**config.mk**
```make
export PLATFORM = ihp-sg13g2
export DESIGN_NAME = bank_xbar_rr
export DESIGN_NICKNAME = d
export VERILOG_FILES = /design/src/rtl/bank_xbar_pkg.sv /design/src/rtl/rr_arbiter.sv /design/src/rtl/bank_xbar_rr.sv
export SDC_FILE = /design/constraint.sdc
export NUM_CORES = 1
export LEC_CHECK = 0
export ABC_AREA = 1
export BUFFER_PORTS_ARGS = -buffer_cell sg13g2_buf_2
export CORE_ASPECT_RATIO = 1.75
export CORE_UTILIZATION = 45
export CTS_CLUSTER_DIAMETER = 30
export DETAILED_ROUTE_END_ITERATION = 6
export PLACE_DENSITY = 0.78
export SYNTH_ARGS = -nofsm -noshare
export SYNTH_HDL_FRONTEND = slang
export SYNTH_HIERARCHICAL = 1
export SYNTH_SLANG_ARGS = --single-unit
```
**constraint.sdc**
```tcl
create_clock -name clk -period 4.19 [get_ports clk]
set_input_delay 1.0475 -clock clk [delete_from_list [all_inputs] [get_ports clk]]
set_output_delay 1.0475 -clock clk [all_outputs]
set_load 0.005 [all_outputs]
```
**src/rtl/bank_xbar_pkg.sv**
```systemverilog
// bank_xbar_pkg: shared sizing defaults and helpers
// for the banked scratchpad read crossbar.
package bank_xbar_pkg;

  localparam int NPORT_DEF = 4;
  localparam int ADDRW_DEF = 16;
  localparam int WL_DEF    = 32;

  function automatic int clog2(input int n);
    int r;
    r = 0;
    while ((1 << r) < n) r++;
    return r;
  endfunction

  function automatic logic [31:0] bsel_of(
    input logic [31:0] a,
    input int          w
  );
    return a & ((32'd1 << w) - 32'd1);
  endfunction

  localparam int BSELW_DEF = clog2(NPORT_DEF);

endpackage

```
**src/rtl/rr_arbiter.sv**
```systemverilog
// rr_arbiter: one-hot round-robin grant, searching
// upward from ptr; ptr moves past the winner on accept.
module rr_arbiter
  import bank_xbar_pkg::*;
#(
  parameter  int N  = NPORT_DEF,
  localparam int PW = clog2(N)
) (
  input  logic         clk,
  input  logic         rst_n,
  input  logic         en,
  input  logic [N-1:0] req,
  output logic [N-1:0] gnt
);

  logic [PW-1:0] ptr;
  logic [PW-1:0] win;
  logic [PW-1:0] idx;
  logic          any;

  always_comb begin
    gnt = '0;
    any = 1'b0;
    win = '0;
    idx = '0;
    for (int i = 0; i < N; i++) begin
      idx = ptr + PW'(i);
      if (!any && req[idx]) begin
        any = 1'b1;
        win = idx;
      end
    end
    if (any) gnt[win] = 1'b1;
  end

  always_ff @(posedge clk or negedge rst_n) begin
    if (!rst_n) begin
      ptr <= '0;
    end else if (en && any) begin
      ptr <= win + PW'(1);
    end
  end

endmodule

```
**src/rtl/bank_xbar_rr.sv**
```systemverilog
// bank_xbar_rr: N-port to N-bank read crossbar with
// per-bank round-robin and per-port return pipelines.
module bank_xbar_rr
  import bank_xbar_pkg::*;
#(
  parameter  int NPORT  = NPORT_DEF,
  parameter  int ADDRW  = ADDRW_DEF,
  parameter  int WL     = WL_DEF,
  parameter  int RD_LAT = 1,
  localparam int BSELW  = clog2(NPORT),
  localparam int WAW    = ADDRW - BSELW
) (
  input  logic                   clk,
  input  logic                   rst_n,
  input  logic                   ena,
  input  logic [NPORT-1:0]       req,
  input  logic [NPORT*ADDRW-1:0] address,
  output logic [NPORT-1:0]       ready,
  output logic [NPORT*WL-1:0]    rdata,
  output logic [NPORT-1:0]       rvalid,
  output logic [NPORT-1:0]       bank_en,
  output logic [NPORT*WAW-1:0]   bank_addr,
  input  logic [NPORT*WL-1:0]    bank_q
);

  logic             act;
  logic [BSELW-1:0] bsel  [NPORT];
  logic [WAW-1:0]   waddr [NPORT];
  logic [NPORT-1:0] breq  [NPORT];
  logic [NPORT-1:0] gnt   [NPORT];

  // Grants are suppressed while frozen or held in reset
  assign act = ena & rst_n;

  for (genvar p = 0; p < NPORT; p++) begin : g_dec
    assign bsel[p] = BSELW'(bsel_of(
      32'(address[p*ADDRW +: ADDRW]), BSELW));
    assign waddr[p] = address[p*ADDRW+BSELW +: WAW];
  end

  always_comb begin
    for (int b = 0; b < NPORT; b++) begin
      breq[b] = '0;
      for (int p = 0; p < NPORT; p++) begin
        breq[b][p] = req[p] && (bsel[p] == BSELW'(b));
      end
    end
  end

  for (genvar b = 0; b < NPORT; b++) begin : g_arb
    rr_arbiter #(.N(NPORT)) u_arb (
      .clk   (clk),
      .rst_n (rst_n),
      .en    (act),
      .req   (breq[b]),
      .gnt   (gnt[b])
    );
  end

  always_comb begin
    ready     = '0;
    bank_en   = '0;
    bank_addr = '0;
    for (int b = 0; b < NPORT; b++) begin
      bank_en[b] = act && (|gnt[b]);
      for (int p = 0; p < NPORT; p++) begin
        if (act && gnt[b][p]) begin
          ready[p] = 1'b1;
          bank_addr[b*WAW +: WAW] = waddr[p];
        end
      end
    end
  end

  for (genvar p = 0; p < NPORT; p++) begin : g_ret
    logic [RD_LAT-1:0] vld;
    logic [BSELW-1:0]  bs [RD_LAT];

    always_ff @(posedge clk or negedge rst_n) begin
      if (!rst_n) begin
        vld <= '0;
        for (int i = 0; i < RD_LAT; i++) bs[i] <= '0;
      end else if (ena) begin
        vld[0] <= ready[p];
        bs[0]  <= bsel[p];
        for (int i = 1; i < RD_LAT; i++) begin
          vld[i] <= vld[i-1];
          bs[i]  <= bs[i-1];
        end
      end
    end

    assign rvalid[p] = vld[RD_LAT-1];
    assign rdata[p*WL +: WL] = vld[RD_LAT-1]
      ? bank_q[bs[RD_LAT-1]*WL +: WL] : '0;
  end

endmodule
```
==> flow_metrics.tcl, run 1 <==
set metrics [dict create \
    max-vdd-ir-drop_uv 6653 \
    via_per_inst 6.437 \
    netSwitchingPower_mw 2.014 \
    leakage_nw 1153 \
    fin_skew_ps 1.021 \
    synth_flop_cell "dfrbpq_1" \
    place_area_um2 19830 \
    p_per_area_nw_per_um2 182.3 \
    ys_ff_latch 20 \
    num_tap_cells 0 \
    rsz0062_at_grt "no" \
    ys_warn_count 7 \
    drc 0 \
    setup_viol 0 \
    hold_slack_ps 350.1 \
    finalNonFillerCells 2229 \
    cap_violations 0 \
    cts_tree "done" \
    status "finished, final reports clean" \
    drive_above_1_share_pct 24.90 \
    synth.most_common_cell "a21oi_1" \
    synth.area.top_cells "a21oi_1 (24%), o21ai_1 (14%), nand2_1 (14%), nand2_2 (5.9%), dfrbpq_1 (5.8%)" \
    hpwl_mm 49.78 \
    n_antenna_cell 0 \
    antenna_found_initial 0 \
    final.min_clock_period_ps 3998 \
    switching_share_pct 55.28 \
    drv_fanout 0 \
    clk_pin_slew_worst_paths_ps 30 \
    yosysTopAreaCellShare_pct 24.24 \
    gr-total-overflow 0 \
    fin_area_um2 19990 \
    yosysSeqAreaShare_pct 5.830 \
    worstPathArrival_ps 2950 \
    die_x_um 181.1 \
    clock-sinks 20 \
    synth_cells 1775 \
    start_kind "primary input" \
    critPathMaxFanout 8 \
    p_total_mw 3.644 \
    hold_viol 0 \
    tightest_slew_ps 266.8 \
    power_frac_seq_pct 11.1 \
    drt_iter0_drc 1415 \
    avgSynthCellArea_um2 9.469 \
    layout-area-overhead-vs-synth_pct 18.91 \
    htreeDepth 2 \
    finalCritPeriodShare_pct 95.42 \
    syn_area_um2 16810 \
    grt_pass1_wl_mm 86.89 \
    ioPinCount 395 \
    rows 67 \
    p_int_mw 1.629 \
    port_buffers 394 \
    p_clk_share_pct 3.8 \
    vias 14350 \
    numCtsBuffers 5 \
    cts.path.max_buffers 2 \
    fp.coreArea_um2 36830 \
    die-height_um 290.7 \
    wirelength_mm 57.15 \
    pwr-share-comb_pct 85.1 \
    start_util_pct 45.63 \
    required_ps 3140 \
    synth_common_cells "a21oi_1 (449), nand2_1 (314), o21ai_1 (267)" \
    die-area_um2 52630 \
    synth.distinct_cells 27 \
    grt_pass1_vias 12930 \
    ctsRootBufferMaster "buf_8" \
    grt_use_total_pct 13.89 \
    fin_tns_setup_ps 0 \
    syn_nets 1974 \
    fmaxAchievable_ghz 0.2501 \
    place.gp.congestion 0.6692 \
    slew_headroom_pct 89.36 \
    path_class "in2out" \
    grt_max_degree 9 \
    ant_nets 0 \
    slew_violations 0 \
    dp_cells 2223 \
    first_pass_iters 5 \
    hp-class "reg2reg" \
    fillCellCount 2302 \
    endpoint_kind "primary output" \
    wl_per_cell_um 25.64 \
    synth_top_cell_by_area "a21oi_1" \
    nets 2430 \
    clk_latency_ps 140 \
]
worst paths after layout:
| path | start | end | slack (ps) | cells after the start |
|---|---|---|---|---|
| max reg2reg | g_arb[2].u_arb/ptr[0]$_DFFE_PN0P_ | g_ret[2].vld$_DFFE_PN0P_ | 2220 | 15 |
| max | req[0] | bank_addr[31] | 190 | 19 |
| min in group asynchronous | rst_n | g_arb[1].u_arb/ptr[1]$_DFFE_PN0P_ | 1130 | 1 |
| min | g_ret[0].vld$_DFFE_PN0P_ | g_ret[0].vld$_DFFE_PN0P_ | 350 | 2 |
| min reg2reg | g_ret[0].vld$_DFFE_PN0P_ | g_ret[0].vld$_DFFE_PN0P_ | 350 | 2 |
| max in group asynchronous | rst_n | g_ret[0].bs[0]$_DFFE_PN0P_ | 2520 | 3 |
power groups by stage:
| stage | clock, mW | combinational [mW] | sequential [mW] |
|---|---|---|---|
| 2_1_floorplan | 0 | 2.06 | 0.380 |
| 6_report | 0.139 | 3.10 | 0.404 |
| 3_3_place_gp | 0 | 2.96 | 0.405 |
| 5_1_grt | 0.148 | 3.38 | 0.412 |
| 3_5_place_dp | 0 | 3.03 | 0.406 |
| 4_1_cts | 0.141 | 3.05 | 0.404 |
registers in the layout, indices dropped and copies added (netlist names):
name,flops
g_ret.vld,4
g_arb.u_arb/ptr,8
g_ret.bs,8
cell usage in the layout, fill, tap and decap left out, drive strengths merged:
master / instances
buf: 612
a21oi: 450
nand2: 405
o21ai: 267
inv: 167
nand3: 78
nor3: 77
nor2b: 72
nor2: 63
dfrbpq: 20
nand4: 5
xnor2: 4
xor2: 4
nor4: 3
nand2b: 2
cell type report:
| type | count | area, um2 | area share [%] |
|---|---|---|---|
| Multi-Input combinational cell | 1430 | 12720 | 63.67 |
| Clock buffer | 5 | 117.9 | 0.5901 |
| Inverter | 167 | 963.4 | 4.821 |
| Sequential cell | 20 | 979.8 | 4.902 |
| Timing Repair Buffer | 607 | 5200 | 26.02 |
metal layers:
layer | GRT usage [%] | vias up | wire length [um]
Metal5 | 0 | - | 87
Metal4 | 0.9330 | 12 | 5913
Metal3 | 21.82 | 904 | 26410
Metal2 | 34.26 | 6579 | 24740
Metal1 | - | 6854 | -
logic make-up after synthesis:
logic type      Yosys count  share of synthesized area [%]
buf+inv                 325                          18.59
xor+xnor                  8                         0.6909
compound gates          717                          38.73
simple gates            705                          36.15
flops                    20                          5.830
through the flow:
| step | setup slack [ps] | util (%) |
|---|---|---|
| finish | 191.8 | 54.26 |
| detailed placement | 176.2 | 53.84 |
| global placement | 240.8 | 53.84 |
| floorplan | 825.9 | - |
| global route | 7.921 | 54.26 |
| CTS | 157.1 | 54.16 |
critical path, cell delays in order:
cell and delay [ps]:
buf_2 60, inv_1 60, nor3_1 250, inv_1 100, nand2_1 50, nand2_1 80, nor2_1 90, inv_1 40
o21ai_1 60, nor2b_1 180, nand2_2 80, nor2b_1 80, nor2b_2 240, buf_2 190, nand3_1 90, nand2_1 80
nand2_1 50, nand2_1 40, buf_2 80
repair_timing:
| action | 4_1_cts | 5_1_grt |
|---|---|---|
| hold endpoints to repair | 0 | 0 |
| setup buffers | 0 | 1 |
| hold buffers | 0 | 0 |
| setup endpoints to repair | 0 | 18 |
| resized for setup | 0 | 3 |
Note: power is estimated with default switching activity, not from simulation.
==> run 2, diff against run 1 <==
REMOVE_ABC_BUFFERS = 1   (was default)
==> run 2 against run 1 <==
Against the previous run:
- hold slack lost 35 ps
- sequential share of layout area is essentially flat
- clock-buffer cell count is the same
- via count grew 0.54%
- register-to-register slack lost 40 ps
- worst setup slack gained 17 ps
- global-route usage grew 0.34 points
- critical endpoint is now bank_addr[8]
==> flow_metrics.tcl, run 2 (synthesis gave the netlist of run 1 again) <==
set metrics [dict create \
    die-height_um 290.7 \
    first_pass_iters 5 \
    antenna_found_initial 0 \
    layout_common_cells "a21oi_1 (449), buf_2 (405), nand2_1 (314)" \
    nets 2434 \
    drv_fanout 0 \
    die_x_um 181.1 \
    path_class "in2out" \
    n_antenna_cell 0 \
    fillCellCount 2318 \
    cts.path.max_buffers 2 \
    pre_cts_ws_ps 161.9 \
    critPathMaxFanout 8 \
    ioPinCount 395 \
    cts_hold_buf 0 \
    multiInputGateArea_um2 12750 \
    layout-area-overhead-vs-synth_pct 19.04 \
    worstHoldPathCells 2 \
    hpwl_mm 51.53 \
    drt_iter0_drc 1341 \
    r2r_slack_ps 2180 \
    vias 14430 \
    r2r_end "g_ret[2].vld$_DFFE_PN0P_" \
    max-vdd-ir-drop_uv 3265 \
    rows 67 \
    ant_nets 0 \
    clk_latency_ps 140 \
    worst_path_most_repeated_cell "nand2_1" \
    utilization_pct 54.32 \
    finalCritPeriodShare_pct 95.03 \
    grt_max_degree 9 \
    clock-sinks 20 \
    seq_area_um2 979.8 \
    worstHoldStart "g_ret[1].vld$_DFFE_PN0P_" \
    fin_skew_ps 1.395 \
    worstPathArrival_ps 2930 \
    fin_tns_setup_ps 0 \
    wl_metal4_mm 6.672 \
    leakage_nw 1149 \
    port_buffers 394 \
    reg2reg_depth 15 \
    r2r_start "g_arb[3].u_arb/ptr[0]$_DFFE_PN0P_" \
    setup_viol 0 \
    grt_use_total_pct 14.23 \
    fmaxAchievable_ghz 0.2512 \
    route.metal3.wl_mm 26.31 \
    start_util_pct 45.63 \
    endpoint_kind "primary output" \
    slew_headroom_pct 87.95 \
    hold_path_end "g_ret[1].vld$_DFFE_PN0P_" \
    die-area_um2 52630 \
    drive_above_1_share_pct 24.90 \
    start_kind "primary input" \
    status "finished, final reports clean" \
    numCtsBuffers 5 \
    reg.largest.list "g_arb.u_arb/ptr x8, g_ret.bs x8, g_ret.vld x4" \
    rsz0062_at_grt "no" \
    cp_slowest_cell "nor2b_2" \
    p_per_area_nw_per_um2 182.1 \
    drc 0 \
    wl_per_cell_um 26.33 \
    wirelength_mm 58.79 \
    clk_pin_slew_worst_paths_ps 30 \
    place.gp.congestion 0.7128 \
    final.min_clock_period_ps 3982 \
    fp.coreArea_um2 36830 \
    cts_tree "done" \
    tightest_slew_ps 302.2 \
    final_common_cell "a21oi_1" \
    slew_violations 0 \
    num_tap_cells 0 \
    ctsRootBufferMaster "buf_8" \
    via_per_inst 6.460 \
    hold_slack_ps 315.1 \
    cap_violations 0 \
    cp_cell_sequence "buf_2 > inv_1 > nor3_1 > inv_1 > nand2_1 > nand2_1 > nor2b_1 > nor2_1 > nand2_1 > nand3_1 > nand2_1 > nand2_2 > nor2b_1 > nor2b_2 > buf_2 > nand3_1 > nand2_1 > nand2_2 > nand2_2 > buf_2" \
    hp-class "reg2reg" \
    grt_pass1_wl_mm 88.17 \
    max_stage_delay_ps 230 \
    htreeDepth 2 \
    required_ps 3140 \
    worst_slack_ps 208.5 \
    hold_viol 0 \
    metal2_length_mm 25.68 \
    grt_pass1_vias 13090 \
    gr-total-overflow 0 \
]
run 2: cell count changes in the layout (fill, tap and decap cells not counted):
cell	change
buf_1	+6
nor3_1	-3
nor3_2	+3
buf_4	-2
buf_2	+1
buf_8	-1
run 2: area by class of cell:
class	instances	area share [%]
multi-input combinational	1430	63.71
timing repair buffer	611	25.99
sequential	20	4.897
inverter	167	4.815
clock buffer	5	0.5895
run 2: layer usage:
layer / global-route usage (%) / up-vias / share of wire [%]
Metal5: 0 / - / 0.22
Metal4: 1.730 / 20 / 11
Metal3: 21.88 / 998 / 45
Metal2: 34.94 / 6537 / 44
Metal1: - / 6871 / -
run 2: worst max-delay path: cells and delay by family:
| kind | cells | cell delay (ps) |
|---|---|---|
| simple gates | 15 | 1380 |
| buf+inv | 5 | 480 |
run 2: where the power goes:
| part | switching [mW] | internal [mW] |
|---|---|---|
| Sequential | 0.0600 | 0.339 |
| Combinational | 1.92 | 1.18 |
| Clock | 0.0523 | 0.0879 |
| Total | 2.03 | 1.61 |
run 2: what timing repair did:
item | 4_1_cts | 5_1_grt
setup endpoints to repair | 0 | 23
gates resized for setup | 0 | 9
setup buffers | 0 | 1
run 2: through the flow:
stage                     instance area, um2  power (mW)  instances
after floorplan                        14650       2.085       1617
after global placement                 19830       3.369       2227
after detailed placement               19830       3.439       2227
after CTS                              19940       3.596       2232
after global routing                   20010       3.955       2233
final                                  20010       3.644       2233
run 2: how the worst max path moves through the flow:
| stage | startpoint | to | cells past startpoint |
|---|---|---|---|
| global route | req[0] | bank_addr[33] | 20 |
| CTS | req[3] | bank_addr[19] | 20 |
| detailed placement | req[3] | bank_addr[19] | 20 |
| finish | req[2] | bank_addr[8] | 20 |
| floorplan | req[3] | bank_addr[32] | 17 |
| global placement | req[2] | bank_addr[28] | 20 |
==> run 3, diff against run 2 <==
ABC_CLOCK_PERIOD_IN_PS = 3500   (was default)
BUFFER_PORTS_ARGS = default   (was -buffer_cell sg13g2_buf_2)
DONT_BUFFER_PORTS = 1   (was default)
PLACE_DENSITY = 0.68   (was 0.78)
clock period = 3.5 ns   (was 4.19 ns; I/O delays follow)
==> run 3 against run 2 <==
Against the previous run:
- final cell count shrank 17%
- routed wire length down 3.9%
- die area unchanged
- critical endpoint is now bank_addr[41]
==> flow_metrics.tcl, run 3 (synthesis gave the netlist of run 1 again) <==
set metrics [dict create \
    status "finished, final reports clean" \
    cpLargestDelayFamily "simple AND/OR/NAND/NOR gates" \
    n_antenna_cell 0 \
    drv_fanout 0 \
    ctsRootBufferMaster "buf_8" \
    fillCellCount 2490 \
    start_util_pct 45.63 \
    grt_max_degree 26 \
    r2r_start "g_arb[3].u_arb/ptr[0]$_DFFE_PN0P_" \
    worst_path_most_repeated_cell "nand2_1" \
    max_stage_delay_ps 180 \
    htreeDepth 2 \
    pre_cts_ws_ps 81.18 \
    cp_cell_sequence "inv_1 > nor3_2 > inv_1 > nand2_1 > nand2_1 > nor2b_1 > nor2_1 > nand2_1 > nand2_1 > nand2_1 > nand2_2 > nor2_1 > nand3_1 > buf_2 > inv_2 > buf_2 > a21oi_1 > nand2_1 > nand2_1" \
    r2r_slack_ps 1510 \
    slew_violations 0 \
    hp-class "reg2reg" \
    drc 0 \
    final.min_clock_period_ps 3350 \
    layout-area-overhead-vs-synth_pct -0.7770 \
    grt_pass1_vias 11350 \
    critPathMaxFanout 6 \
    endpoint_kind "primary output" \
    die-area_um2 52630 \
    first_pass_iters 5 \
    grt_pass1_wl_mm 83.64 \
    ioPinCount 395 \
    r2r_end "g_ret[2].vld$_DFFE_PN0P_" \
    final_common_cell "a21oi_1" \
    grtUsagemetal3_pct 20.89 \
    tightest_slew_ps 279.6 \
    wl_per_cell_um 30.51 \
    finalCritPeriodShare_pct 95.72 \
    cts_hold_buf 0 \
    hold_viol 0 \
    fp.coreArea_um2 36830 \
    grt_use_total_pct 13.65 \
    fin_area_um2 16680 \
    multiInputGateArea_um2 12820 \
    grt_util_metal2_pct 34.09 \
    start_kind "primary input" \
    worstHoldStart "g_ret[0].vld$_DFFE_PN0P_" \
    leakage_nw 1306 \
    antenna_found_initial 0 \
    power_frac_seq_pct 12.8 \
    place_area_um2 16360 \
    port_buffers 0 \
    fin_skew_ps 3.205 \
    fmaxAchievable_ghz 0.2985 \
    wirelength_mm 56.48 \
    cts_tree "done" \
    clk_latency_ps 140 \
    rows 67 \
    cp_slowest_cell "nor3_2" \
    p_int_mw 1.514 \
    required_ps 2620 \
    slew_headroom_pct 88.85 \
    grt_busiest_layer "Metal2" \
    clock-sinks 20 \
    cts.path.max_buffers 2 \
    hpwl_mm 48.40 \
    reg.largest.list "g_arb.u_arb/ptr x8, g_ret.bs x8, g_ret.vld x4" \
    numCtsBuffers 5 \
    die_x_um 181.1 \
    switching_share_pct 60.38 \
    num_tap_cells 0 \
    worst_slack_ps 149.7 \
    clk_pin_slew_worst_paths_ps 30 \
    seq_area_um2 979.8 \
    drt_iter0_drc 1501 \
    place.gp.congestion 0.7005 \
    setup_viol 0 \
    path_class "in2out" \
    cp_num_cells 19 \
    vias 13220 \
    hold_path_end "g_ret[0].vld$_DFFE_PN0P_" \
    max-vdd-ir-drop_uv 13980 \
    via_per_inst 7.139 \
    pwr-share-comb_pct 82.7 \
    cap_violations 0 \
    metal4_usage_pct 1.213 \
    worstPathArrival_ps 2480 \
    worstHoldPathCells 2 \
    nets 2052 \
    die-height_um 290.7 \
    reg2reg_depth 15 \
    netSwitchingPower_mw 2.310 \
    p_per_area_nw_per_um2 229.4 \
    cp.buffers_inverters 5 \
    gr-total-overflow 0 \
    layout_common_cells "a21oi_1 (449), nand2_1 (314), o21ai_1 (267)" \
    drive_above_1_share_pct 9.833 \
    ant_nets 0 \
    p_clk_share_pct 4.4 \
]
-- run 3: power by group through the flow --
stage	Combinational [mW]	Clock, mW	Sequential (mW)
finish	3.16	0.170	0.490
global placement	3.01	0	0.494
floorplan	1.98	0	0.517
detailed placement	3.07	0	0.496
CTS	3.08	0.174	0.494
global route	3.46	0.184	0.502
-- run 3: worst max path at each step --
stage | startpoint | end | slack, ps
floorplan | req[3] | bank_addr[32] | 250
global placement | req[3] | bank_addr[41] | 120
detailed placement | req[3] | bank_addr[45] | 80
CTS | req[3] | bank_addr[45] | 80
global route | req[3] | bank_addr[39] | -3
finish | req[3] | bank_addr[41] | 150
-- run 3: worst reg2reg max path, stage delays in order (launching register included) --
cell and delay [ps]:
dfrbpq_1 250, buf_1 200, inv_2 120, nand2_1 50, nand2_1 110, nand2_1 100, nand2_2 80, nor2_2 100
nor2_2 60, a21oi_2 90, nor2_1 70, nand3_1 50, buf_4 110, buf_1 90, nand4_1 270, nand2b_1 140
-- run 3: per-layer routing --
metal / up-vias / wire [um]
Metal1: 6085 / -
Metal2: 6048 / 24790
Metal3: 1048 / 25350
Metal4: 34 / 6224
Metal5: - / 113
-- run 3: per-stage QoR --
stage	util [%]	hold WS, ps	power (mW)	setup TNS (ps)	cells
after global placement	44.43	362.7	3.501	0	1838
final	45.27	357.5	3.825	0	1851
after floorplan	-	288.2	2.497	0	1617
after global routing	45.27	394.3	4.142	-3.958	1851
after detailed placement	44.43	366.6	3.563	0	1838
after CTS	44.75	376.8	3.745	0	1843
-- run 3: layout make-up --
class                      instances  share of cell area, %
clock buffer                       5                 0.7072
sequential                        20                  5.875
timing repair buffer             229                  10.73
inverter                         167                  5.799
multi-input combinational       1430                  76.89
-- run 3: timing repair --
item | in CTS | in global routing
setup endpoints to repair | 0 | 57
setup buffers | 0 | 8
resized for setup | 0 | 22
endpoints found under the hold margin | 0 | 0
